**src/rtl/gate_sweeper.sv**
```systemverilog
// Truth-table sequencer for a 2-input gate: steps {a,b} through 00..11, holds each
// vector SETTLE cycles, samples q against a latched expected table, reports mask/pass.
module gate_sweeper #(
  parameter int unsigned SETTLE = 2
) (
  input  logic       clk,
  input  logic       rst,
  input  logic       start,
  input  logic [3:0] expected,
  input  logic       q,
  output logic       a,
  output logic       b,
  output logic       busy,
  output logic       done,
  output logic       pass,
  output logic [3:0] fail_mask
);

  localparam int unsigned CW = (SETTLE + 1 > 1) ? $clog2(SETTLE + 1) : 1;
  localparam logic [CW-1:0] CNT_LAST = CW'(SETTLE - 1);

  typedef enum logic {
    IDLE,
    RUN
  } state_t;

  state_t        state, state_n;
  logic [1:0]    idx, idx_n;
  logic [CW-1:0] cnt, cnt_n;
  logic [3:0]    exp_q, exp_n;
  logic [3:0]    mask_q, mask_n;
  logic          pass_q, pass_n;
  logic          done_q, done_n;

  always_ff @(posedge clk or posedge rst) begin
    if (rst) begin
      state  <= IDLE;
      idx    <= '0;
      cnt    <= '0;
      exp_q  <= '0;
      mask_q <= '0;
      pass_q <= 1'b0;
      done_q <= 1'b0;
    end else begin
      state  <= state_n;
      idx    <= idx_n;
      cnt    <= cnt_n;
      exp_q  <= exp_n;
      mask_q <= mask_n;
      pass_q <= pass_n;
      done_q <= done_n;
    end
  end

  always_comb begin
    state_n = state;
    idx_n   = idx;
    cnt_n   = cnt;
    exp_n   = exp_q;
    mask_n  = mask_q;
    pass_n  = pass_q;
    done_n  = 1'b0;
    case (state)
      IDLE: begin
        if (start) begin
          state_n = RUN;
          idx_n   = '0;
          cnt_n   = '0;
          exp_n   = expected;
          mask_n  = '0;
          pass_n  = 1'b0;
        end
      end
      RUN: begin
        if (cnt == CNT_LAST) begin
          mask_n[idx] = q ^ exp_q[idx];
          cnt_n       = '0;
          if (idx == 2'd3) begin
            // pass must include the compare made on this final sample edge
            state_n = IDLE;
            done_n  = 1'b1;
            pass_n  = (mask_n == '0);
          end else begin
            idx_n = idx + 2'd1;
          end
        end else begin
          cnt_n = cnt + CW'(1);
        end
      end
      default: state_n = IDLE;
    endcase
  end

  assign a         = idx[1];
  assign b         = idx[0];
  assign busy      = (state == RUN);
  assign done      = done_q;
  assign pass      = pass_q;
  assign fail_mask = mask_q;

endmodule
```
**config.mk**
```make
export PLATFORM = asap7
export DESIGN_NAME = gate_sweeper
export DESIGN_NICKNAME = d
export VERILOG_FILES = /design/src/rtl/gate_sweeper.sv
export SDC_FILE = /design/constraint.sdc
export NUM_CORES = 1
export LEC_CHECK = 0
export BUFFER_PORTS_ARGS = -buffer_cell BUFx2_ASAP7_75t_R
export CAP_MARGIN = 20
export CORE_MARGIN = 2.5
export CORE_UTILIZATION = 25
export CORNER = BC
export DETAILED_ROUTE_END_ITERATION = 10
export HOLD_SLACK_MARGIN = 6.0
export PLACE_DENSITY = 0.45
export SLEW_MARGIN = 15
export SYNTH_ARGS = -nofsm -noshare
export SYNTH_HDL_FRONTEND = slang
export SYNTH_SLANG_ARGS = --single-unit
```
**constraint.sdc**
```tcl
# times in ps, capacitances in fF
create_clock -name clk -period 194 [get_ports clk]
set_clock_uncertainty 15 [all_clocks]
set_input_delay 38.8 -clock clk [delete_from_list [all_inputs] [get_ports clk]]
set_output_delay 38.8 -clock clk [all_outputs]
set_load 1 [all_outputs]
```
# Word level (Yosys, flattened, before mapping)
# Index checks and enable logic that the tools add are counted.
[totals]
ff_bits = 15
in_bits = 8
output_inout_bits = 9
word_cells = 50
[classes]
addsub = 2
magnitude_cmp = 2
n_eq_ne = 6
n_mux = 25
bitwise_logic = 2
reduce_logical = 6
[ops]
columns = ["op", "count"]
rows = [
  ["$mux 1", 11],
  ["$mux 2", 4],
  ["$mux 4", 2],
  ["$pmux 2 s2", 2],
  ["$pmux 4 s2", 1],
  ["$reduce_and 3->1", 2],
  ["$add 2x1->2 const B", 2],
  ["$bwmux 4", 1],
  ["$logic_not 4->1", 1],
  ["$ne 2x1->1 const B", 2],
  ["$ne 2x2->1 const B", 2],
  ["$pmux 1 s2", 2],
  ["$reduce_and 2->1", 2],
  ["$lt 2x3->1 const B", 1],
  ["$bmux 1 s2", 1],
  ["$demux 1 s2", 1],
  ["$eq 2x1->1 const B", 1],
  ["$eq 2x2->1 const B", 1],
  ["$ge 2x1->1 const B", 1],
  ["$logic_and 1x1->1", 1],
  ["$not 1->1", 1],
  ["$xor 1x1->1", 1],
]

# Logic depth before layout (Yosys ltp)
# Gate-level depths: netlist (run 1).
[depth]
ltp_word = 9
ltp_mapped = 6
ltp_nobuf = 4

# Least setup slack after synthesis (run 1)
# OpenSTA, ideal clock, no wires.
[synth_path]
path_kind = "register to register"
start = "register state, in the netlist busy"
end = "register pass_q, in the netlist pass"
setup_time_ps = 14.6
arrival_ps = 137.8
required_ps = 164.4
setup_slack_ps = 26.6
path_stages_with_launch = 7
n_path_buf = 2
synth_period_minus_slack_ps = 167.4
path_cell_list = "DFFASRHQNx1 > BUFx6f > NOR2x2 > AND3x1 > BUFx6f > AND3x1 > AO21x2"
[synth_between]
elab_chain_len = 3
word_cells_on_any_way = 6
classes_between = "eq/ne: 3; mux: 1; bitwise: 1; reduce/logical: 1"
[synth_lines]
columns = ["element", "line_no", "rtl"]
rows = [
  ["from (decl)", "27", "state_t state, state_n;"],
  ["from (signal assigned)", "45", "state <= state_n;"],
  ["$not 1->1 (no source line)", "-", ""],
  ["$ne 2x2->1 (no source line)", "-", ""],
  ["$reduce_and 3->1 (no source line)", "-", ""],
  ["to (signal assigned)", "50", "pass_q <= pass_n;"],
  ["to (decl)", "32", "logic pass_q, pass_n;"],
]
# Parallel ways exist; a longest one is shown, timed or not.
# A chain may end at the register's enable or synchronous reset.

# Final worst setup path (run 1)
[layout_path]
start = "register idx[1]"
end = "output port a"
[layout_rtl]
columns = ["element", "line_no", "rtl"]
rows = [
  ["from (decl)", "28", "logic [1:0] idx, idx_n;"],
  ["from (signal assigned)", "46", "idx <= idx_n;"],
  ["to (decl)", "11", "output logic a,"],
]
# No word-level cell between the ends.

==> results of run 1 <==
## power groups by stage
stage / Combinational (mW) / Clock (mW) / Sequential (mW)
final: 0.354 / 0.0661 / 0.227
after CTS: 0.343 / 0.0684 / 0.229
after detailed placement: 0.341 / 0 / 0.233
after floorplan: 0.314 / 0 / 0.214
after global placement: 0.340 / 0 / 0.232
after global routing: 0.376 / 0.0714 / 0.233
## synth_stat cells
library cell	number
AND2x2_ASAP7_75t_R	7
NOR3x1_ASAP7_75t_R	2
BUFx6f_ASAP7_75t_R	3
AO32x1_ASAP7_75t_R	4
AO22x1_ASAP7_75t_R	1
XNOR2x2_ASAP7_75t_R	1
OAI22x1_ASAP7_75t_R	1
AND3x1_ASAP7_75t_R	6
INVx2_ASAP7_75t_R	1
OA211x2_ASAP7_75t_R	1
OA21x2_ASAP7_75t_R	5
INVx1_ASAP7_75t_R	11
OAI21x1_ASAP7_75t_R	4
NOR2x1_ASAP7_75t_R	1
NOR2x2_ASAP7_75t_R	1
XOR2x2_ASAP7_75t_R	1
DFFASRHQNx1_ASAP7_75t_R	15
AO21x2_ASAP7_75t_R	1
TIEHIx1_ASAP7_75t_R	1
BUFx2_ASAP7_75t_R	1
NAND2x1_ASAP7_75t_R	6
BUFx4f_ASAP7_75t_R	1
OR2x2_ASAP7_75t_R	1
AO21x1_ASAP7_75t_R	5
AOI211x1_ASAP7_75t_R	1
AOI21x1_ASAP7_75t_R	1
## cells in the final DEF, fill, tap and decap left out, types with 2 or more instances in the layout
cell type	Yosys	final
AND2x2_ASAP7_75t_R	7	7
AND3x1_ASAP7_75t_R	6	6
BUFx2_ASAP7_75t_R	1	24
NOR3x1_ASAP7_75t_R	2	2
AO32x1_ASAP7_75t_R	4	4
INVx1_ASAP7_75t_R	11	11
OAI21x1_ASAP7_75t_R	4	4
OA21x2_ASAP7_75t_R	5	5
BUFx3_ASAP7_75t_R	0	5
NAND2x1_ASAP7_75t_R	6	6
AO21x1_ASAP7_75t_R	5	5
TIEHIx1_ASAP7_75t_R	1	15
DFFASRHQNx1_ASAP7_75t_R	15	15
## logic make-up after synthesis
kind of cell	count (synthesis)
xor+xnor	2
compound gates	24
simple gates	24
other cells	1
flops	15
buf+inv	17
## registers in the layout, indices dropped and copies added, names as in the netlist
name       count
idx            2
busy           1
fail_mask      4
exp_q          4
done           1
pass           1
cnt            2
## layout make-up
| cell class | instances | area (sq um) |
|---|---|---|
| multi-input cells | 50 | 5.29 |
| flip-flops and latches | 15 | 5.69 |
| fillers | 242 | 30.8 |
| tie cells | 15 | 0.656 |
| inverters | 12 | 0.539 |
| repair buffers | 25 | 1.90 |
| clock buffers | 4 | 0.292 |
| well taps | 50 | 1.46 |
## critical path, delay by kind of cell, from the launching register on
| kind | cells | cell delay, ps |
|---|---|---|
| buf+inv | 2 | 36 |
| flops | 1 | 63 |
## final timing paths
| kind | cells past startpoint | endpoint | slack, ps | startpoint |
|---|---|---|---|---|
| max | 2 | a | 8 | idx[1] |
| min | 3 | busy | 7 | start |
| max reg2reg | 5 | fail_mask[0] | 10 | idx[1] |
| min reg2reg | 2 | exp_q[1] | 34 | exp_q[1] |
| max in group asynchronous | 2 | cnt[1] | 136 | rst |
| min in group asynchronous | 2 | exp_q[0] | 11 | rst |
## layer usage
metal	track usage	vias up	part of all wire
M7	0	-	0
M2	0.0466	458	0.42
M6	0	0	0
M1	-	335	-
M5	0.00772	0	0.032
M3	0.0364	30	0.44
M4	0.0149	10	0.10
## repair_timing
item,4_1_cts,5_1_grt
endpoints found under the hold margin,4,0
hold buffers,4,0
endpoints found under the setup margin,0,1
setup buffers,0,3
## through the flow
step | setup WS, ps | area (sq um)
detailed placement | 15.5 | 15.0
global placement | 18.5 | 15.0
CTS | 1.83 | 15.6
global route | 2.99 | 15.8
finish | 8.21 | 15.8
floorplan | 26.6 | 12.8
==> run summary, run 1 <==
The worst setup path is captured at a primary output. The first global-routing pass estimated 399 microns of wire. For the setup TNS, the log shows 0 ps. The flow ran to the end, and the final reports show no timing, DRC or antenna violations. Post-CTS repair changed the size of 0 cells. For the fraction of power consumed by the clock network, the log shows 0.102.

The logs give 0.700 for the normalized max-slew margin and 103 microns for the wire length on M2. The net switching fraction of the power came out at 0.390. The post-synthesis share of cell area spent on xor and xnor gates came out at 0.0263. The logs give 1 for the number of H-tree levels and 252 uW for the reported net switching power.

The floorplan step defined a die boundary enclosing 144 sq um. The ratio of final minimum period to clock period works out to 0.958. The floorplan has 25 rows.

Setup repair after global routing left no endpoint under its margin. The number of optimization iterations in the first detailed-route pass is 2. Distinct cell type count of the synthesized netlist: 26.

The signal on the critical path passes through INVx2 -> BUFx2. The maximum clock path buffer count is 2, and the area added between synthesis and finish is 29.8%. The arithmetic-cell share of the synthesized area counting full adders, half adders and majority gates works out to 0. The total wire length is 247 microns.

The arrival time at the worst endpoint was 132 ps; the synthesized area divided by synthesized cell count was 0.147 sq um. The final period demand of the worst path was 186 ps. Max-cap violations in this run came to 0. The placed instance count was 160; the number of vias in the routed layout was 833.

Measured along the y axis, the die boundary spans 12.0 microns. The compound-gate portion of the synthesized area is 0.219, and the clock latency reported for the late side of the worst-skew pair is 32 ps. Area share of and/or/nand/nor cells after synthesis: 0.189. The standby leakage power is 7.12 nW, and the total grt overflow is 0. Entering global routing, the biggest net connects 16 pins.

After synthesis, the largest family of logic cells by area is compound AO/OA/AOI/OAI gates. The logs give 83 for the number of standard cells after synthesis and 4.82 mV for the largest vdd supply drop. The fraction of synthesized cell area taken by the top area cell type works out to 0.467.

The worst setup path is launched from a flip-flop. The worst setup path is of the flip-flop to primary output kind. Clock-pin slew was measured on the worst setup and hold paths at 20 ps. Boundary pin count: 17. The longest individual stage delay on the worst path is 63 ps. The part of the total power dissipated in combinational logic was 0.547. The number of global-route vias before repair was 824; the HPWL after detailed placement was 199 microns. For the pin with the worst max-slew slack, the measured transition is 96.0 ps. The run gives 0 as the count of antenna diodes in the layout. The tools report the part of the power in registers as 0.351. After synthesis the netlist holds a flip-flop and latch count of 15.

Power spread over the standard cell area amounts to 40900 nW/um^2. Clock tree synthesis inserted a total of 3 buffers. Number of I/O port buffers: 16.

Global-route usage over all layers: 0.0215. The final layout contains 130 nets. The logs give 15 for the total number of clock tree sinks and 1 for the count of synthesis-stage warnings from yosys.

The synthesized netlist occupies a cell area of 12.2 sq um. The ratio of cells with drive above 1 in the final layout is 0.397, and the hold slack is 7.19 ps. For the number of endpoints with negative hold slack in the final report, the log shows 0. The initial core utilization was 0.261.

The chip width was 12.0 microns. TritonCTS built the clock tree. By area the synthesized netlist is led by DFFASRHQNx1_ASAP7_75t_R, AND2x2_ASAP7_75t_R, AND3x1_ASAP7_75t_R. After detailed routing, the M3 layer carries 109 microns of wire.

The tools report the cell-internal power as 395 uW. The largest total area in the synthesized netlist belongs to DFFASRHQNx1_ASAP7_75t_R. The run gives 0.339 as the utilization after layout. Excluding fillers, the count of instances in the completed layout stands at 171. After detailed routing, the average wire length per cell comes to 1.44 microns. Summed over all nets, wire length on M4 after detailed routing comes to 25 microns.

On the critical path, the stage with the largest delay is an instance of DFFASRHQNx1_ASAP7_75t_R. The sequential element share of the synthesized area was 0.467; the post-detailed-route via-to-cell ratio was 4.87. The count of nets left with antenna violations once routing finished came out at 0. The maximum clock rate is 5380 MHz, and the total core area is 46.7 sq um. In the routed design, unresolved DRC markers number 0. Overall power consumption after layout is estimated at 647 uW.

For this block, the initial DRC count from the detailed router was 22. The root buffer cell was BUFx2_ASAP7_75t_R. The run gives 0 as the final count of pins violating max slew.

The path type of the worst min-delay path was primary input to flip-flop. Of all nets on the critical path, the largest fanout is 8. For the weighted congestion at the end of routability-driven global placement, the log shows 0.472. The data required time of the worst path was 140 ps. Final number of setup-violating endpoints: 0.
(Power assumes the default switching activity.)
==> inputs of run 2 (changes only) <==
--- a/config.mk
+++ b/config.mk
@@ -12,7 +12,7 @@
 export CORNER = BC
 export DETAILED_ROUTE_END_ITERATION = 10
 export HOLD_SLACK_MARGIN = 6.0
-export PLACE_DENSITY = 0.45
+export PLACE_DENSITY = 0.55
 export SLEW_MARGIN = 15
 export SYNTH_ARGS = -nofsm -noshare
 export SYNTH_HDL_FRONTEND = slang
==> run summary, run 2 (synthesis gave the netlist of run 1 again) <==
The run finished with clean final reports. The longest individual stage delay on the worst path works out to 59 ps (was 63 ps). The number of global-route vias before repair came out at 789 (was 824). Routed wire length on M4: 21 microns (was 25 microns). The boundary pin count is 17 (unchanged).

The cell family with the largest share of critical-path delay is flip-flops (unchanged). The arrival time at the worst endpoint was 123 ps (was 132 ps). The tools report the source of the worst hold timing path as start (unchanged). The highest fanout seen on the critical path was 5 (was 8); the final layout net count was 128 (was 130). The number of I/O port buffers came out at 16 (unchanged).

Root buffer cell: BUFx2_ASAP7_75t_R (unchanged). The final period demand of the worst path is 176 ps (was 186 ps), and the detailed-route DRC error count is 0 (unchanged). The final number of setup-violating endpoints was 0 (unchanged). The logs give 234 (was 242) for the number of fill cells in the layout and 5.29 sq um (unchanged) for the combined area of the multi-input logic cells.

The count of antenna diodes in the layout came out at 0 (unchanged). The wire length on M2 is 91 microns (was 103 microns), and the register-to-register setup slack is 18 ps (was 10 ps). The worst setup path startpoint was busy (was idx[1]). The number of endpoints with negative hold slack in the final report is 0 (unchanged), and the depth of the most critical reg-to-reg path is 4 (was 5).

The data required time of the worst path is 140 ps (about the same), and the number of buffers and inverters on the critical path is 2 (unchanged). TritonCTS built the clock tree. For the number of optimization iterations in the first detailed-route pass, the log shows 2 (unchanged). The path type of the worst min-delay path was primary input to flip-flop (unchanged).

Setup repair after global routing left no endpoint under its margin. Area added between synthesis and finish: 28.8% (was 29.8%). The cell count of the worst hold path was 3 (unchanged); the utilization after layout was 0.337 (was 0.339). The tools report the number of buffers created by CTS as 3 (unchanged). The ratio of final minimum period to clock period is 0.909 (was 0.958). The critical-path cell with the highest stage delay is DFFASRHQNx1_ASAP7_75t_R (unchanged).

Cell-by-cell listing of the critical path: INVx1 -> BUFx2 (was INVx2 -> BUFx2). The logs give 0 ps (unchanged) for the setup TNS and 15 (unchanged) for the total number of clock tree sinks. For the largest vdd supply drop, the log shows 5.83 mV (was 4.82 mV).

The sort of element at the end of the critical path was a primary output (unchanged). The clock-pin slew on the worst setup and hold paths is 19 ps (was 20 ps). The normalized max-slew margin is 0.713 (was 0.700).

The die span in y was 12.0 microns (unchanged); the measured slew at the worst slew-check pin was 91.7 ps (was 96.0 ps). The logs give 0 (unchanged) for the max-cap violation count and 826 (was 833) for the number of vias in the routed layout. The tools report the routed length on M3 as 111 microns (was 109 microns).

The wire length of the first global-routing pass is 379 microns (was 399 microns). The sequential standard cell area is 5.69 sq um (unchanged). The category of the worst setup path launch point was a flip-flop (unchanged). The run gives 7.02 nW (was 7.12 nW) as the standby leakage power. Chip width: 12.0 microns (unchanged). Top library cells by usage in the layout, fill and taps aside: BUFx2_ASAP7_75t_R, DFFASRHQNx1_ASAP7_75t_R, TIEHIx1_ASAP7_75t_R, INVx1_ASAP7_75t_R, AND2x2_ASAP7_75t_R (unchanged). The post-detailed-route via-to-cell ratio is 4.89 (was 4.87).

The global-route usage over all layers is 0.0202 (was 0.0215), and the total power density per cell area is 40600 nW/um^2 (was 40900 nW/um^2). The logs give 16 (was 22) for the count of routing violations after the opening detailed-route iteration and 0.261 (unchanged) for the initial core utilization. The clock latency reported for the late side of the worst-skew pair is 32 ps (about the same).

The floorplan die area is 144 sq um (unchanged). The weighted congestion at the end of routability-driven global placement was 0.473 (was 0.472). The number of cells in the finished layout apart from fillers is 169 (was 171). The hold slack is 8.09 ps (was 7.19 ps). The tools report the maximum clock path buffer count as 2 (unchanged).

The tools report the total wire length as 231 microns (was 247 microns). The HPWL after detailed placement was 193 microns (was 199 microns). The total core area is 46.7 sq um (unchanged). The most common library cell in the layout ignoring fill and taps is BUFx2_ASAP7_75t_R (unchanged). The ratio of cells with drive above 1 in the final layout came out at 0.387 (was 0.397). The total grt overflow is 0 (unchanged).

The final count of pins violating max slew is 0 (unchanged). The run gives 25 (unchanged) as the number of core rows. The maximum clock rate is 5670 MHz (was 5380 MHz).

The placed instance count is 160 (unchanged). For the number of H-tree levels, the log shows 1 (unchanged). Terminus of the critical flop-to-flop path: fail_mask[0] (unchanged). The worst hold path endpoint is busy (unchanged). The run gives 16 (unchanged) as the maximum number of pins on one net before global-route repair. The category of the critical setup timing path was flip-flop to primary output (unchanged). The reg-to-reg critical path startpoint was busy (was idx[1]). The routed length per placed instance was 1.37 microns (was 1.44 microns); the remaining antenna violation count was 0 (unchanged).
==> run 2: cell count changes in the layout (fill, tap and decap cells not counted) <==
cell | before | now
BUFx6f_ASAP7_75t_R | 0 | 1
BUFx3_ASAP7_75t_R | 5 | 2
==> run 2: worst max-delay path by stage <==
stage	end	depth (start not counted)
floorplan	pass	6
global placement	pass	4
detailed placement	pass	4
CTS	a	2
global route	busy	2
finish	busy	2
==> run 2: where the power goes <==
| part | total [mW] | internal, mW | switching, mW |
|---|---|---|---|
| logic | 0.352 | 0.184 | 0.168 |
| registers | 0.222 | 0.178 | 0.0438 |
| clock network | 0.0637 | 0.0275 | 0.0362 |
==> run 2: cell type report <==
cell class | instances | share of cell area
repair buffers | 23 | 0.113
flip-flops and latches | 15 | 0.362
inverters | 12 | 0.0344
multi-input cells | 50 | 0.337
clock buffers | 4 | 0.0186
tie cells | 15 | 0.0418
well taps | 50 | 0.0929
==> run 2: what timing repair did <==
item	in CTS	in global routing
hold endpoints to repair	4	0
resized for setup	0	0
endpoints found under the setup margin	0	1
hold buffers	4	0
setup buffers	0	1
==> run 2: metal layers <==
layer	vias to the layer above	share of wire	global-route usage
M7	-	0	0
M6	0	0	0
M5	0	0.030	0.00607
M4	11	0.091	0.0154
M3	34	0.48	0.0374
M2	450	0.39	0.0400
M1	331	-	-
==> run 2: worst reg2reg max path, delay by kind of cell (launching register included) <==
family             cells  stage delay (ps)
DFF                    1               59
AOI/OAI and AO/OA      3               60
and+or+nand+nor        1               29
==> run 2: through the flow <==
stage / total power [mW] / worst slack, ps / cell area [sq um]
finish: 0.638 / 17.7 / 15.7
global route: 0.666 / 12.7 / 15.7
detailed placement: 0.571 / 17.3 / 15.0
CTS: 0.635 / 2.94 / 15.6
floorplan: 0.528 / 26.6 / 12.8
global placement: 0.568 / 18.8 / 15.0
==> inputs of run 3 (changes only) <==
--- a/config.mk
+++ b/config.mk
@@ -8,11 +8,11 @@
 export BUFFER_PORTS_ARGS = -buffer_cell BUFx2_ASAP7_75t_R
 export CAP_MARGIN = 20
 export CORE_MARGIN = 2.5
-export CORE_UTILIZATION = 25
+export CORE_UTILIZATION = 43
 export CORNER = BC
 export DETAILED_ROUTE_END_ITERATION = 10
 export HOLD_SLACK_MARGIN = 6.0
-export PLACE_DENSITY = 0.55
+export PLACE_DENSITY = 0.76
 export SLEW_MARGIN = 15
 export SYNTH_ARGS = -nofsm -noshare
 export SYNTH_HDL_FRONTEND = slang
==> run summary, run 3 (synthesis gave the netlist of run 1 again) <==
Most common library cell in the layout ignoring fill and taps: BUFx2_ASAP7_75t_R (unchanged). Path type of the worst min-delay path: primary input to flip-flop (unchanged). The tools report the hold slack as 8.14 ps (was 8.09 ps).

The tools report the initial core utilization as 0.479 (was 0.261). The die span in y was 10.3 microns (was 12.0 microns); the total grt overflow was 0 (unchanged). The data required time of the worst path is 140 ps (about the same). Category of the critical setup timing path: flip-flop to primary output (unchanged). The tools report the max-cap violation count as 0 (unchanged). The global-route usage over all layers was 0.0263 (was 0.0202); the ratio of final minimum period to clock period was 0.959 (was 0.909).

The final period demand of the worst path is 186 ps (was 176 ps), and the area added between synthesis and finish is 25.5% (was 28.8%). The fraction of M2 tracks used by global routing is 0.0525 (was 0.0400). Cell-by-cell listing of the critical path: BUFx3 -> INVx1 -> BUFx2 (was INVx1 -> BUFx2). The detailed-route DRC error count is 0 (unchanged). The arrival time at the worst endpoint is 132 ps (was 123 ps).

The maximum number of pins on one net before global-route repair is 16 (unchanged). Setup repair after global routing left no endpoint under its margin. The number of H-tree levels is 1 (unchanged), and the number of buffers created by CTS is 3 (unchanged).

The clock-pin slew on the worst setup and hold paths came out at 20 ps (was 19 ps). The normalized max-slew margin is 0.715 (was 0.713), and the M3 usage in global routing is 0.0490 (was 0.0374). For the largest vdd supply drop, the log shows 14.1 mV (was 5.83 mV). Floorplan die area: 107 sq um (was 144 sq um). The count of routing violations after the opening detailed-route iteration was 25 (was 16).

The critical-path cell with the highest stage delay was DFFASRHQNx1_ASAP7_75t_R (unchanged). Number of global-route vias before repair: 778 (was 789). The placed instance count is 146 (was 160). The cell family with the largest share of critical-path delay is flip-flops (unchanged).

The boundary pin count is 17 (unchanged), and the cell area after placement is 14.6 sq um (was 15.0 sq um). The ratio of cells with drive above 1 in the final layout is 0.387 (unchanged), and the post-detailed-route via-to-cell ratio is 5.39 (was 4.89). The tools report the total core area as 25.5 sq um (was 46.7 sq um). The run gives 369 microns (was 379 microns) as the wire length of the first global-routing pass. The number of optimization iterations in the first detailed-route pass came out at 2 (unchanged). Final count of pins violating max slew: 0 (unchanged). The maximum clock path buffer count is 2 (unchanged). The chip width works out to 10.3 microns (was 12.0 microns). The total number of clock tree sinks came out at 15 (unchanged). The tools report the count of antenna diodes in the layout as 0 (unchanged).

The total power density per cell area is 41800 nW/um^2 (was 40600 nW/um^2). The remaining antenna violation count is 0 (unchanged). The layer carrying the most global-route usage is M2 (unchanged).

The root buffer cell is BUFx2_ASAP7_75t_R (unchanged). The run gives 0 ps (unchanged) as the setup TNS. For the final standard cell area without fillers, the log shows 15.3 sq um (was 15.7 sq um).

The tools report the global routing usage on M4 as 0.0215 (was 0.0154). The run gives 16.6 ps (was 17.3 ps) as the post-placement setup slack. The measured slew at the worst slew-check pin was 91.3 ps (was 91.7 ps). The utilization after layout came out at 0.601 (was 0.337).

TritonCTS built the clock tree. Weighted congestion at the end of routability-driven global placement: 0.477 (was 0.473). The flow ran to the end, and the final reports show no timing, DRC or antenna violations. The maximum clock rate was 5380 MHz (was 5670 MHz).

The tools report the number of endpoints with negative hold slack in the final report as 0 (unchanged). The number of I/O port buffers is 16 (unchanged). The tools report the category of the worst setup path launch point as a flip-flop (unchanged). The final number of setup-violating endpoints was 0 (unchanged); the longest individual stage delay on the worst path was 54 ps (was 59 ps).

The logs give 7.02 nW (unchanged) for the standby leakage power and 229 microns (was 231 microns) for the total wire length. The final layout net count is 128 (unchanged), and the final worst slack is 8.04 ps (was 17.7 ps). The number of cells in the finished layout apart from fillers came out at 155 (was 169). For the clock latency reported for the late side of the worst-skew pair, the log shows 31 ps (was 32 ps). Number of buffers and inverters on the critical path: 3 (was 2). The sort of element at the end of the critical path was a primary output (unchanged).

The total power after layout was 639 uW (was 638 uW); the routed length per placed instance was 1.48 microns (was 1.37 microns). Top library cells by usage in the layout, fill and taps aside: BUFx2_ASAP7_75t_R, DFFASRHQNx1_ASAP7_75t_R, TIEHIx1_ASAP7_75t_R, INVx1_ASAP7_75t_R, AND2x2_ASAP7_75t_R (unchanged). The logs give 184 microns (was 193 microns) for the HPWL after detailed placement and 836 (was 826) for the number of vias in the routed layout. Highest fanout seen on the critical path: 5 (unchanged).

The run gives 18 (was 25) as the number of core rows.
==> run 3: cell counts in the layout (fill, tap and decap cells not counted) <==
Identical to the previous run, type by type.
==> run 3: metal layers <==
metal	vias to the layer above	routed length, microns
M1	331	-
M2	461	84
M3	36	112
M4	8	29
M5	0	4
M6	0	0
M7	-	0
==> run 3: what timing repair did <==
item,in CTS,in global routing
setup buffers,0,1
setup endpoints to repair,0,1
hold buffers,4,0
endpoints found under the hold margin,4,0
resized for setup,0,0
==> run 3: worst paths after layout <==
| path | start | endpoint | slack [ps] | cells past startpoint |
|---|---|---|---|---|
| max | busy | busy | 8 | 3 |
| max reg2reg | idx[1] | pass | 16 | 5 |
| min reg2reg | exp_q[1] | exp_q[1] | 34 | 2 |
| max in group asynchronous | rst | cnt[1] | 137 | 2 |
| min | start | busy | 8 | 3 |
| min in group asynchronous | rst | exp_q[2] | 10 | 2 |
==> run 3: report_power, final <==
group / switching, mW / internal, mW
Combinational: 0.169 / 0.184
Sequential: 0.0430 / 0.178
Clock: 0.0369 / 0.0275
Total: 0.249 / 0.390
==> run 3: final cells by class <==
type | instances | area (sq um)
tap | 36 | 1.05
sequential | 15 | 5.69
timing repair buffer | 23 | 1.78
fill | 153 | 10.2
inverter | 12 | 0.539
multi-input combinational | 50 | 5.29
tie | 15 | 0.656
clock buffer | 4 | 0.292
==> run 3: worst min-delay path, cell delays in order <==
cell and delay [ps]:
BUFx2_ASAP7_75t_R 13, INVx1_ASAP7_75t_R 9, AOI21x1_ASAP7_75t_R 7
